**src/rtl/hollywood_hash_search_core.sv**
```systemverilog
// Hollywood hash candidate search core.
// Password data words are streamed into a two-register hash (r4, r6). A command
// beat either clears the candidate or evaluates it against the target pair
// (R4, R6). An evaluate either reports a result on the output handshake or
// silently advances to the next candidate.
//
// Ports:
//   clk, reset_n     clock, asynchronous active-low reset
//   in_valid/ready   input handshake; in_channel 0 = data word, 1 = command
//   in_data          data word, or command (bit0: 0 clear, 1 evaluate)
//   out_valid/ready  result handshake
//   out_match        candidate hash hit the target within the length limit
//   out_length       words in the candidate, saturating at MAX_WORDS+1
//   out_index        zero-based candidate index
//   match_count      matches transferred since reset, saturating
module hollywood_hash_search_core #(
    parameter int unsigned       WIDTH      = 16,
    parameter logic [WIDTH-1:0]  R4         = WIDTH'(16'hFEB1),
    parameter logic [WIDTH-1:0]  R6         = WIDTH'(16'h9298),
    parameter int unsigned       MAX_WORDS  = 8,
    parameter bit                REPORT_ALL = 1'b0,
    localparam int unsigned      LW         = $clog2(MAX_WORDS + 2)
) (
    input  logic             clk,
    input  logic             reset_n,
    input  logic             in_valid,
    output logic             in_ready,
    input  logic             in_channel,
    input  logic [WIDTH-1:0] in_data,
    output logic             out_valid,
    input  logic             out_ready,
    output logic             out_match,
    output logic [LW-1:0]    out_length,
    output logic [31:0]      out_index,
    output logic [15:0]      match_count
);

    localparam logic [LW-1:0] LEN_SAT = LW'(MAX_WORDS + 1);
    localparam logic [LW-1:0] LEN_MAX = LW'(MAX_WORDS);

    typedef enum logic {
        ACCUM  = 1'b0,
        REPORT = 1'b1
    } state_t;

    state_t           state;
    logic [WIDTH-1:0] r4;
    logic [WIDTH-1:0] r6;
    logic [LW-1:0]    len;
    logic [31:0]      cand_idx;

    // Swap the two halves of a hash word.
    function automatic logic [WIDTH-1:0] sw(input logic [WIDTH-1:0] x);
        return {x[WIDTH/2-1:0], x[WIDTH-1:WIDTH/2]};
    endfunction

    logic [WIDTH-1:0] data_sw;
    logic             hit;
    logic             accept;

    assign data_sw = sw(in_data);
    assign hit     = (r4 == R4) && (r6 == R6) && (len <= LEN_MAX);
    assign accept  = in_valid && in_ready;

    // Hash accumulation, command handling and result handshake.
    always_ff @(posedge clk or negedge reset_n) begin
        if (!reset_n) begin
            state       <= ACCUM;
            in_ready    <= 1'b0;
            r4          <= '0;
            r6          <= '0;
            len         <= '0;
            cand_idx    <= '0;
            out_valid   <= 1'b0;
            out_match   <= 1'b0;
            out_length  <= '0;
            out_index   <= '0;
            match_count <= '0;
        end else begin
            case (state)
                ACCUM: begin
                    in_ready <= 1'b1;
                    if (accept) begin
                        if (!in_channel) begin
                            r4 <= r6 ^ data_sw;
                            r6 <= sw(r4 + data_sw);
                            if (len != LEN_SAT) begin
                                len <= len + LW'(1);
                            end
                        end else begin
                            // Both clear and evaluate start a fresh candidate.
                            r4  <= '0;
                            r6  <= '0;
                            len <= '0;
                            if (in_data[0]) begin
                                cand_idx <= cand_idx + 32'd1;
                                if (hit || REPORT_ALL) begin
                                    out_match  <= hit;
                                    out_length <= len;
                                    out_index  <= cand_idx;
                                    out_valid  <= 1'b1;
                                    in_ready   <= 1'b0;
                                    state      <= REPORT;
                                end
                            end
                        end
                    end
                end
                REPORT: begin
                    if (out_ready) begin
                        out_valid <= 1'b0;
                        in_ready  <= 1'b1;
                        state     <= ACCUM;
                        if (out_match && (match_count != 16'hFFFF)) begin
                            match_count <= match_count + 16'd1;
                        end
                    end
                end
                default: begin
                    state     <= ACCUM;
                    out_valid <= 1'b0;
                    in_ready  <= 1'b0;
                end
            endcase
        end
    end

endmodule

```
**config.mk**
```make
export PLATFORM = ihp-sg13g2
export DESIGN_NAME = hollywood_hash_search_core
export DESIGN_NICKNAME = d
export VERILOG_FILES = /design/src/rtl/hollywood_hash_search_core.sv
export SDC_FILE = /design/constraint.sdc
export NUM_CORES = 1
export LEC_CHECK = 0
export BUFFER_PORTS_ARGS = -buffer_cell sg13g2_buf_2
export CAP_MARGIN = 15
export CELL_PAD_IN_SITES_DETAIL_PLACEMENT = 0
export CELL_PAD_IN_SITES_GLOBAL_PLACEMENT = 1
export CORE_ASPECT_RATIO = 0.7
export CORE_MARGIN = 22
export CORE_UTILIZATION = 45
export DETAILED_ROUTE_END_ITERATION = 10
export PLACE_DENSITY_LB_ADDON = 0.1
export SKIP_CTS_REPAIR_TIMING = 1
export SLEW_MARGIN = 20
export SYNTH_ARGS = -nofsm -noshare
export SYNTH_HDL_FRONTEND = slang
export SYNTH_SLANG_ARGS = --single-unit
export TNS_END_PERCENT = 30
```
**constraint.sdc**
```tcl
create_clock -name clk -period 2.2 [get_ports clk]
set_clock_uncertainty 0.15 [all_clocks]
set_input_delay 0.22 -clock clk [delete_from_list [all_inputs] [get_ports clk]]
set_output_delay 0.22 -clock clk [all_outputs]
set_load 0.1 [all_outputs]
```
==> out/metrics.yaml, run 1 <==
status: "finished with violations"
violations: "fanout limit"
max-vdd-ir-drop_mv: 8.69
dr.pass1.iters: 4
maxSlewViolCount: 0
rows: 34
avgSynthCellArea_um2: 19.3
syn_inst: 564
finalSetupViolCount: 0
synth_ff_type: "dfrbpq_1"
regToRegSetupSlack_ns: 0.21
drive_gt1_frac: 0.189
syn_to_final_growth_pct: 21.6
metal4RoutedLength_um: 94
path_class: "flop to flop"
placed_area_um2: 11600
cts_sinks: 124
tightest_slew_ns: 0.382
drt-total-wl_um: 20300
drtIter0Drc: 146
grt.total_usage: 0.0691
grt_pass1_wl_um: 31700
tns_ns: 0
fin_crit_sh: 0.905
crit_arrival_ns: 2.08
max_freq_ghz: 0.502
viasPerCell: 6.03
diodes: 0
max_slew_margin: 0.848
cts_tree: "done"
cp-start-kind: "flop"
yosysUniqueCellTypes: 32
power_mw: 6.87
placedCellCount: 651
core_area_um2: 23900
dr_wl_metal3_um: 10500
worstPathMaxFanout: 5
io_buffers: 75
crit_required_ns: 2.29
ys_seq_area_frac: 0.557
taps: 0
path_clk_slew_ns: 0.02
final_area_um2: 13300
drv_fanout: 1
vias: 4279
htreeDepth: 5
nets: 728
antenna_found_initial: 0
instances_no_fill: 710
synth_area_um2: 10900
clk-insertion-delay-late_ns: 0.36
fin_ws_ns: 0.209
synth_seq_cells: 124
grt_pass1_vias: 4601
hp-class: "input port to flop"
hold_violations: 0
dieArea_um2: 40100
synth_nets: 585
overflow: 0
grt_max_degree: 17
drc: 0
routabilityCongestion: 0.489
clock_path_buffers: 3
grt_setup_unrepaired: "no"
die_width_um: 230
period_minus_slack_ns: 1.99
holdWs_ns: 0.0102
dpl.hpwl_um: 15300
cp-end-kind: "flop"
power.leakage_nw: 758
dp_slack_ns: 0.0708
ioPinCount: 76
power.density_nw_per_um2: 518
start_util: 0.457
clockRootBuffer: "buf_8"
ant_nets: 0
post-route-util: 0.555
max_cap_violations: 0
routedWlPerCell_um: 28.6
numCtsBuffers: 49
synth-warning-count: 1
wl_metal2_um: 9730
die_y_um: 174
dr.max_layer_used: "Metal4"
## registers in the layout, summed over array words and instances (netlist names)
register     flops
cand_idx        32
out_index       32
match_count     16
r4              16
r6              16
len              4
out_length       4
in_ready         1
out_match        1
out_valid        1
state            1
## layer usage
layer | track usage | vias up
Metal1 | - | 2307
Metal2 | 0.149 | 1946
Metal3 | 0.129 | 26
Metal4 | 0 | 0
Metal5 | 0 | -
## cell usage after synthesis (5+ instances only)
cell / number / area [um2]
dfrbpq_1: 124 / 6070
nor2_1: 19 / 138
and3_1: 6 / 76.2
a21oi_1: 15 / 136
xor2_1: 24 / 348
nand2_1: 52 / 377
a21o_1: 16 / 203
o21ai_1: 33 / 299
buf_1: 30 / 218
xnor2_1: 68 / 987
and4_1: 5 / 72.6
nor3_1: 19 / 172
nand2b_1: 6 / 54.4
or3_1: 11 / 140
inv_1: 19 / 103
or2_1: 6 / 54.4
nor4_1: 5 / 54.4
nand3_1: 20 / 181
mux2_1: 36 / 653
and2_1: 16 / 145
nand4_1: 12 / 131
## cell type report
class / instances / area (um2)
inverters: 19 / 103
multi-input cells: 386 / 4430
repair buffers: 127 / 1110
fillers: 1260 / 10600
clock buffers: 50 / 1510
clock inverters: 4 / 21.8
flip-flops and latches: 124 / 6080
## placed cells by master, fill, tap and decap left out, types with 11 or more instances in the layout
master,count
nor2_1,19
nand2_1,52
nand4_1,12
dfrbpq_1,123
a21o_1,16
inv_1,23
a21oi_1,15
nor3_1,19
and2_1,16
mux2_1,36
buf_8,33
o21ai_1,33
nand3_1,20
buf_2,79
or3_1,11
buf_16,16
buf_1,44
xnor2_1,68
xor2_1,24
## kinds of logic after synthesis
logic type	Yosys count	synth area share
AOI/OAI and AO/OA	70	0.0652
muxes	36	0.0599
and+or+nand+nor	188	0.159
buffers and inverters	54	0.0363
xor gates and xnor gates	92	0.123
DFF	124	0.557
## path summary, 6_finish.rpt
check | from | end | depth (start not counted)
worst min register to register | cand_idx[31] | cand_idx[31] | 1
min in group asynchronous | reset_n | cand_idx[14] | 2
worst max register to register | state | cand_idx[31] | 9
worst min-delay path | in_data[7] | r4[15] | 4
worst max-delay path | state | cand_idx[31] | 9
max in group asynchronous | reset_n | match_count[5] | 4
## report_power, final
group          internal, mW  switching, mW  total, mW
clock                  2.16          0.865       3.03
combinational         0.201          0.236      0.437
sequential             3.27          0.129       3.40
total                  5.64           1.23       6.87
## critical path, cell delays in order (launching register included)
cell and delay, ns:
dfrbpq_1 0.20, nand3b_1 0.19, nor4_2 0.19, nand4_1 0.19, nor3_2 0.19, and3_1 0.21, and4_1 0.21, and2_2 0.14
nand3_1 0.10, xnor2_1 0.10
Power figures use the tool's default switching activity.
==> run 2, diff against run 1 <==
CORE_UTILIZATION = 48   (was 45)
SKIP_CTS_REPAIR_TIMING = not set   (was 1)
==> run 2 against run 1 <==
The run still ends with fanout limit unresolved; fmax down 0.15%; via count down 0.12%; clock-buffer cell count unchanged; utilization up 3.7 points; register-to-register slack about the same; power down 0.22%; cell count up 0.14%; worst hold slack worse by 0.0050 ns; first-iteration DRC count down 8.9%; critical path type unchanged; largest cell class unchanged; largest power group unchanged.
==> out/metrics.yaml, run 2 (synthesis results as in run 1) <==
routedWlPerCell_um: 27.7  # was 28.6 um
cts_resized: 0
crit_slowest_cell: "dfrbpq_1"  # was and3_1
drv_fanout: 1  # unchanged
rr_worst_depth: 10  # was 9
htreeDepth: 5  # unchanged
cp-start-kind: "flop"  # unchanged
nets: 729  # was 728
path_clk_slew_ns: 0.02  # about the same
antenna_found_initial: 0  # unchanged
power_mw: 6.85  # was 6.87 mW
tns_ns: 0  # unchanged
dp_slack_ns: 0.111  # was 0.0708 ns
min_to: "r4[15]"  # unchanged
clk-insertion-delay-late_ns: 0.36  # about the same
tightest_slew_ns: 0.385  # was 0.382 ns
start_util: 0.485  # was 0.457
io_buffers: 75  # unchanged
cp_num_buf_inv: 1  # was 0
worstPathMaxFanout: 5  # unchanged
critPathTopFamily: "simple AND/OR/NAND/NOR gates"  # unchanged
core_area_um2: 22500  # was 23900 um2
crit_arrival_ns: 2.09  # was 2.08 ns
r2r-end: "cand_idx[17]"  # was cand_idx[31]
grt_setup_unrepaired: "no"  # unchanged
maxSlewViolCount: 0  # unchanged
cts_sinks: 124  # unchanged
hold_path.startpoint: "in_data[7]"  # unchanged
diodes: 0  # unchanged
die_width_um: 224  # was 230 um
layout_commonest_cell: "dfrbpq_1"  # unchanged
vias: 4274  # was 4279
overflow: 0  # unchanged
min_path_cells: 4  # unchanged
finalSetupViolCount: 0  # unchanged
fin_crit_sh: 0.906  # was 0.905
largestRegisters: "cand_idx: 32 flops, out_index: 32 flops"  # unchanged
period_minus_slack_ns: 1.99  # about the same
cts_tree: "done"  # unchanged
path_class: "flop to flop"  # unchanged
critPathMaxStageDelay_ns: 0.20  # was 0.21 ns
cts_hold_buffers: 6
cts_setup_buffers: 0
regToRegSetupSlack_ns: 0.21  # about the same
grt.total_usage: 0.0707  # was 0.0691
taps: 0  # unchanged
cp-end-kind: "flop"  # unchanged
drtIter0Drc: 133  # was 146
grt_pass1_wl_um: 30900  # was 31700 um
final_cell_mix: "dfrbpq_1 (123), buf_2 (78), xnor2_1 (68)"  # was dfrbpq_1 (123), buf_2 (79), xnor2_1 (68)
fin_ws_ns: 0.206  # was 0.209 ns
routabilityCongestion: 0.519  # was 0.489
grt_max_degree: 17  # unchanged
rows: 33  # was 34
final_area_um2: 13300  # about the same
max_slew_margin: 0.846  # was 0.848
max-vdd-ir-drop_mv: 10.3  # was 8.69 mV
status: "finished with violations"  # unchanged
max_freq_ghz: 0.502  # about the same
dpl.hpwl_um: 14900  # was 15300 um
syn_to_final_growth_pct: 21.9  # was 21.6%
r2r-start: "state"  # unchanged
drc: 0  # unchanged
ant_nets: 0  # unchanged
placed_area_um2: 11700  # was 11600 um2
drt-total-wl_um: 19700  # was 20300 um
violations: "fanout limit"  # unchanged
drive_gt1_frac: 0.188  # was 0.189
max_cap_violations: 0  # unchanged
numCtsBuffers: 49  # unchanged
power.leakage_nw: 670  # was 758 nW
hp-class: "input port to flop"  # unchanged
path_cells: "nand3b_1 > nor4_2 > nand4_1 > buf_1 > nor2_2 > nand3_1 > nor2_2 > and2_1 > nand4_1 > xnor2_1"  # was nand3b_1 > nor4_2 > nand4_1 > nor3_2 > and3_1 > and4_1 > and2_2 > nand3_1 > xnor2_1
clock_path_buffers: 3  # unchanged
hold_violations: 0  # unchanged
ioPinCount: 76  # unchanged
dr.pass1.iters: 4  # unchanged
grt_pass1_vias: 4577  # was 4601
clockRootBuffer: "buf_8"  # unchanged
power.density_nw_per_um2: 516  # was 518 nW/um2
die_y_um: 170  # was 174 um
viasPerCell: 6.01  # was 6.03
crit_required_ns: 2.29  # about the same
dieArea_um2: 38100  # was 40100 um2
==> run 2: changes by cell type in the layout (fill, tap and decap cells not counted), sizes merged <==
cell | before | now
dlygate4sd3 | 5 | 6
==> run 2: cell type report <==
type	instances	area [um2]
Clock inverter	4	21.8
Sequential cell	124	6080
Clock buffer	50	1510
Fill cell	1146	9170
Timing Repair Buffer	128	1140
Inverter	19	103
Multi-Input combinational cell	386	4430
==> run 2: power by group <==
| part | switching, mW | internal (mW) |
|---|---|---|
| sequential | 0.122 | 3.27 |
| combinational | 0.236 | 0.203 |
| clock | 0.855 | 2.16 |
==> run 2: worst reg2reg max path, stage delays in order (launching register included) <==
cell and delay, ns:
dfrbpq_1 0.20, nand3b_1 0.20, nor4_2 0.19, nand4_1 0.20
buf_1 0.13, nor2_2 0.09, nand3_1 0.16, nor2_2 0.12
and2_1 0.18, nand4_1 0.15, xnor2_1 0.11
==> run 2: metal layers <==
| metal | wire, um | GRT usage | up-vias |
|---|---|---|---|
| Metal5 | 0 | 0 | - |
| Metal4 | 82 | 0 | 0 |
| Metal3 | 9940 | 0.126 | 25 |
| Metal2 | 9660 | 0.161 | 1944 |
| Metal1 | - | - | 2305 |
==> run 2: worst max path at each step <==
stage                     startpoint           end  slack, ns  depth (start not counted)
after floorplan             in_ready  cand_idx[31]       0.06                         11
after global placement      in_valid  cand_idx[31]       0.20                         10
after detailed placement    in_valid  cand_idx[31]       0.11                         10
after CTS                      state  cand_idx[31]       0.17                          9
after global routing           state  cand_idx[17]       0.01                         10
final                          state  cand_idx[17]       0.21                         10
==> run 2: through the flow <==
stage	utilization	std cells	hold slack, ns
finish	0.592	711	0.00523
global route	0.592	711	0.00742
CTS	0.592	711	0.000541
detailed placement	0.519	651	0.132
global placement	0.519	651	0.129
floorplan	-	564	0.110
==> run 3, diff against run 2 <==
ABC_AREA = 1   (was not set)
BUFFER_PORTS_ARGS = not set   (was -buffer_cell sg13g2_buf_2)
CORE_UTILIZATION = 50   (was 48)
DONT_BUFFER_PORTS = 1   (was not set)
SLEW_MARGIN = 15   (was 20)
==> run 3 against run 2 <==
The flow finishes with violations (fanout limit, setup timing); setup slack got worse by 0.22 ns; synthesized cell count rose by 13%; first-iteration DRC count rose by 41%; cell count up 11%; die area decreased by 5.2%; fmax shrank 10%; critical path depth increased by 8; global-route usage is 0.53 points higher; sequential power decreased by 4%; largest power group unchanged.
==> out/metrics.yaml, run 3 <==
synth_top_area_share: 0.573  # was 0.557
crit_arrival_ns: 2.30  # was 2.09 ns
antenna_found_initial: 0  # unchanged
placedCellCount: 688  # was 651
dr.pass1.iters: 4  # unchanged
fillers: 1024  # was 1146
regToRegSetupSlack_ns: -0.02  # was 0.21 ns
busiest_layer: "Metal2"  # unchanged
clock_path_buffers: 3  # unchanged
max_slew_margin: 0.806  # was 0.846
drt-total-wl_um: 20400  # was 19700 um
synth_common_cells: "nand2_1 (139), dfrbpq_1 (124), inv_1 (83)"  # was dfrbpq_1 (124), xnor2_1 (68), nand2_1 (52)
dpl.hpwl_um: 14300  # was 14900 um
synth_seq_cells: 124  # unchanged
status: "finished with violations"  # unchanged
path_clk_slew_ns: 0.02  # about the same
drive_gt1_frac: 0.119  # was 0.188
cts_sinks: 124  # unchanged
post-route-util: 0.628  # was 0.592
drc: 0  # unchanged
grt_pass1_wl_um: 31700  # was 30900 um
metal4RoutedLength_um: 107  # was 82 um
final-seq-area_um2: 6080  # about the same
htreeDepth: 5  # unchanged
power.density_nw_per_um2: 509  # was 516 nW/um2
start_util: 0.504  # was 0.485
synth_area_um2: 10600  # was 10900 um2
gr-usage-metal3: 0.137  # was 0.126
grt_max_degree: 125  # was 17
synth_ff_type: "dfrbpq_1"  # unchanged
fin_crit_sh: 1.01  # was 0.906
crit_start: "state"  # unchanged
synth_nets: 658  # was 585
violations: "fanout limit, setup timing"  # was fanout limit
rr_worst_depth: 18  # was 10
clockRootBuffer: "buf_8"  # unchanged
power_mw: 6.72  # was 6.85 mW
viasPerCell: 5.79  # was 6.01
maxSlewViolCount: 0  # unchanged
ioPinCount: 76  # unchanged
r2r-end: "cand_idx[25]"  # was cand_idx[17]
grt.metal4_usage: 0  # unchanged
yosys.area.top_type: "dfrbpq_1"  # unchanged
finalSetupViolCount: 5  # was 0
cp-end-kind: "flop"  # unchanged
grt.total_usage: 0.0760  # was 0.0707
syn_inst: 637  # was 564
synth_area_leaders: "dfrbpq_1 (57%), nand2_1 (9.5%), o21ai_1 (6.3%)"  # was dfrbpq_1 (56%), xnor2_1 (9.1%), mux2_1 (6.0%)
r2r-start: "state"  # unchanged
gr-usage-metal2: 0.169  # was 0.161
layout_commonest_cell: "nand2_1"  # was dfrbpq_1
hp-class: "input port to asynchronous set/reset pin"  # was input port to flop
diodes: 0  # unchanged
core_area_um2: 21000  # was 22500 um2
vias: 4571  # was 4274
rows: 32  # was 33
avgSynthCellArea_um2: 16.6  # was 19.3 um2
largestRegisters: "cand_idx: 32 flops, out_index: 32 flops"  # unchanged
drtIter0Drc: 187  # was 133
synth.most_common_cell: "nand2_1"  # was dfrbpq_1
ys_seq_area_frac: 0.573  # was 0.557
grt_setup_unrepaired: "yes"  # was no
drv_fanout: 3  # was 1
taps: 0  # unchanged
crit_required_ns: 2.29  # about the same
yosysUniqueCellTypes: 25  # was 32
dieArea_um2: 36100  # was 38100 um2
max-vdd-ir-drop_mv: 12.6  # was 10.3 mV
nets: 808  # was 729
tightest_slew_ns: 0.487  # was 0.385 ns
die_y_um: 166  # was 170 um
numCtsBuffers: 49  # unchanged
endpoint: "cand_idx[25]"  # was cand_idx[17]
max_freq_ghz: 0.451  # was 0.502 GHz
hold_violations: 0  # unchanged
die_width_um: 218  # was 224 um
routedWlPerCell_um: 25.8  # was 27.7 um
routabilityCongestion: 0.525  # was 0.519
io_buffers: 0  # was 75
multi_input_area_um2: 3970  # was 4430 um2
power.leakage_nw: 591  # was 670 nW
grt_pass1_vias: 4853  # was 4577
final_cell_mix: "nand2_1 (133), dfrbpq_1 (120), inv_1 (85)"  # was dfrbpq_1 (123), buf_2 (78), xnor2_1 (68)
cts_tree: "done"  # unchanged
ant_nets: 0  # unchanged
synth-warning-count: 1  # unchanged
max_cap_violations: 0  # unchanged
clk-insertion-delay-late_ns: 0.37  # was 0.36 ns
fin_ws_ns: -0.0163  # was 0.206 ns
period_minus_slack_ns: 2.22  # was 1.99 ns
syn_to_final_growth_pct: 24.6  # was 21.9%
overflow: 0  # unchanged
path_class: "flop to flop"  # unchanged
worstPathMaxFanout: 5  # unchanged
instances_no_fill: 790  # was 711
dr_wl_metal3_um: 10400  # was 9940 um
cp-start-kind: "flop"  # unchanged
wl_metal2_um: 9950  # was 9660 um
## run 3: kinds of logic after synthesis
family / count (synthesis) / share of synthesized area
DFF: 124 / 0.573
buffers and inverters: 101 / 0.0563
and+or+nand+nor: 256 / 0.202
AOI/OAI and AO/OA: 93 / 0.0803
xor gates and xnor gates: 58 / 0.0795
muxes: 5 / 0.00856
## run 3: final cells by class
class | count | share of cell area
clock buffer | 50 | 0.114
clock inverter | 4 | 0.00165
inverter | 84 | 0.0350
multi-input combinational | 412 | 0.301
sequential | 124 | 0.461
timing repair buffer | 116 | 0.0875
## run 3: per-layer routing
| metal | vias up | part of all wire |
|---|---|---|
| Metal1 | 2446 | - |
| Metal2 | 2092 | 0.49 |
| Metal3 | 33 | 0.51 |
| Metal4 | 0 | 0.0052 |
| Metal5 | - | 0 |
## run 3: how the worst min path moves through the flow
stage	from	endpoint	slack, ns
after global routing	reset_n	cand_idx[28]	-0.004
after detailed placement	cand_idx[29]	cand_idx[29]	0.12
after floorplan	cand_idx[31]	cand_idx[31]	0.11
final	reset_n	cand_idx[28]	0.005
after CTS	reset_n	match_count[4]	-0.14
after global placement	cand_idx[29]	cand_idx[29]	0.12
## run 3: timing repair
action	CTS	global route
hold buffers	23	2
pin swaps	1	9
setup buffers	10	14
endpoints found under the setup margin	3	32
hold endpoints to repair	156	41
gates resized for setup	1	23
## run 3: critical path, stage by stage, from the launching register on
cell and delay, ns:
dfrbpq_2 0.19, inv_2 0.03, nand3_1 0.11, nor3_2 0.14
nand2_2 0.08, nor2_2 0.07, nand2_2 0.06, nor2_2 0.07
nand2_2 0.06, nor3_2 0.10, nand2_2 0.08, nor2_2 0.06
nand4_1 0.14, nor3_2 0.13, nand4_1 0.18, nor3_2 0.21
buf_1 0.12, buf_1 0.07, xnor2_1 0.08
## run 3: power by group
part           internal [mW]  switching, mW
Combinational          0.185          0.248
Clock                   2.16          0.849
Sequential              3.20         0.0825
Total                   5.54           1.18
## run 3: through the flow
stage | hold slack (ns) | TNS [ns] | cell area [um2] | worst slack, ns
after floorplan | 0.110 | -4.11 | 10600 | -0.390
after global placement | 0.121 | 0 | 11000 | 0.0229
after detailed placement | 0.122 | -0.0453 | 11000 | -0.0199
after CTS | -0.142 | 0 | 12900 | 0.0149
after global routing | -0.00377 | -1.97 | 13200 | -0.210
final | 0.00521 | -0.0515 | 13200 | -0.0163
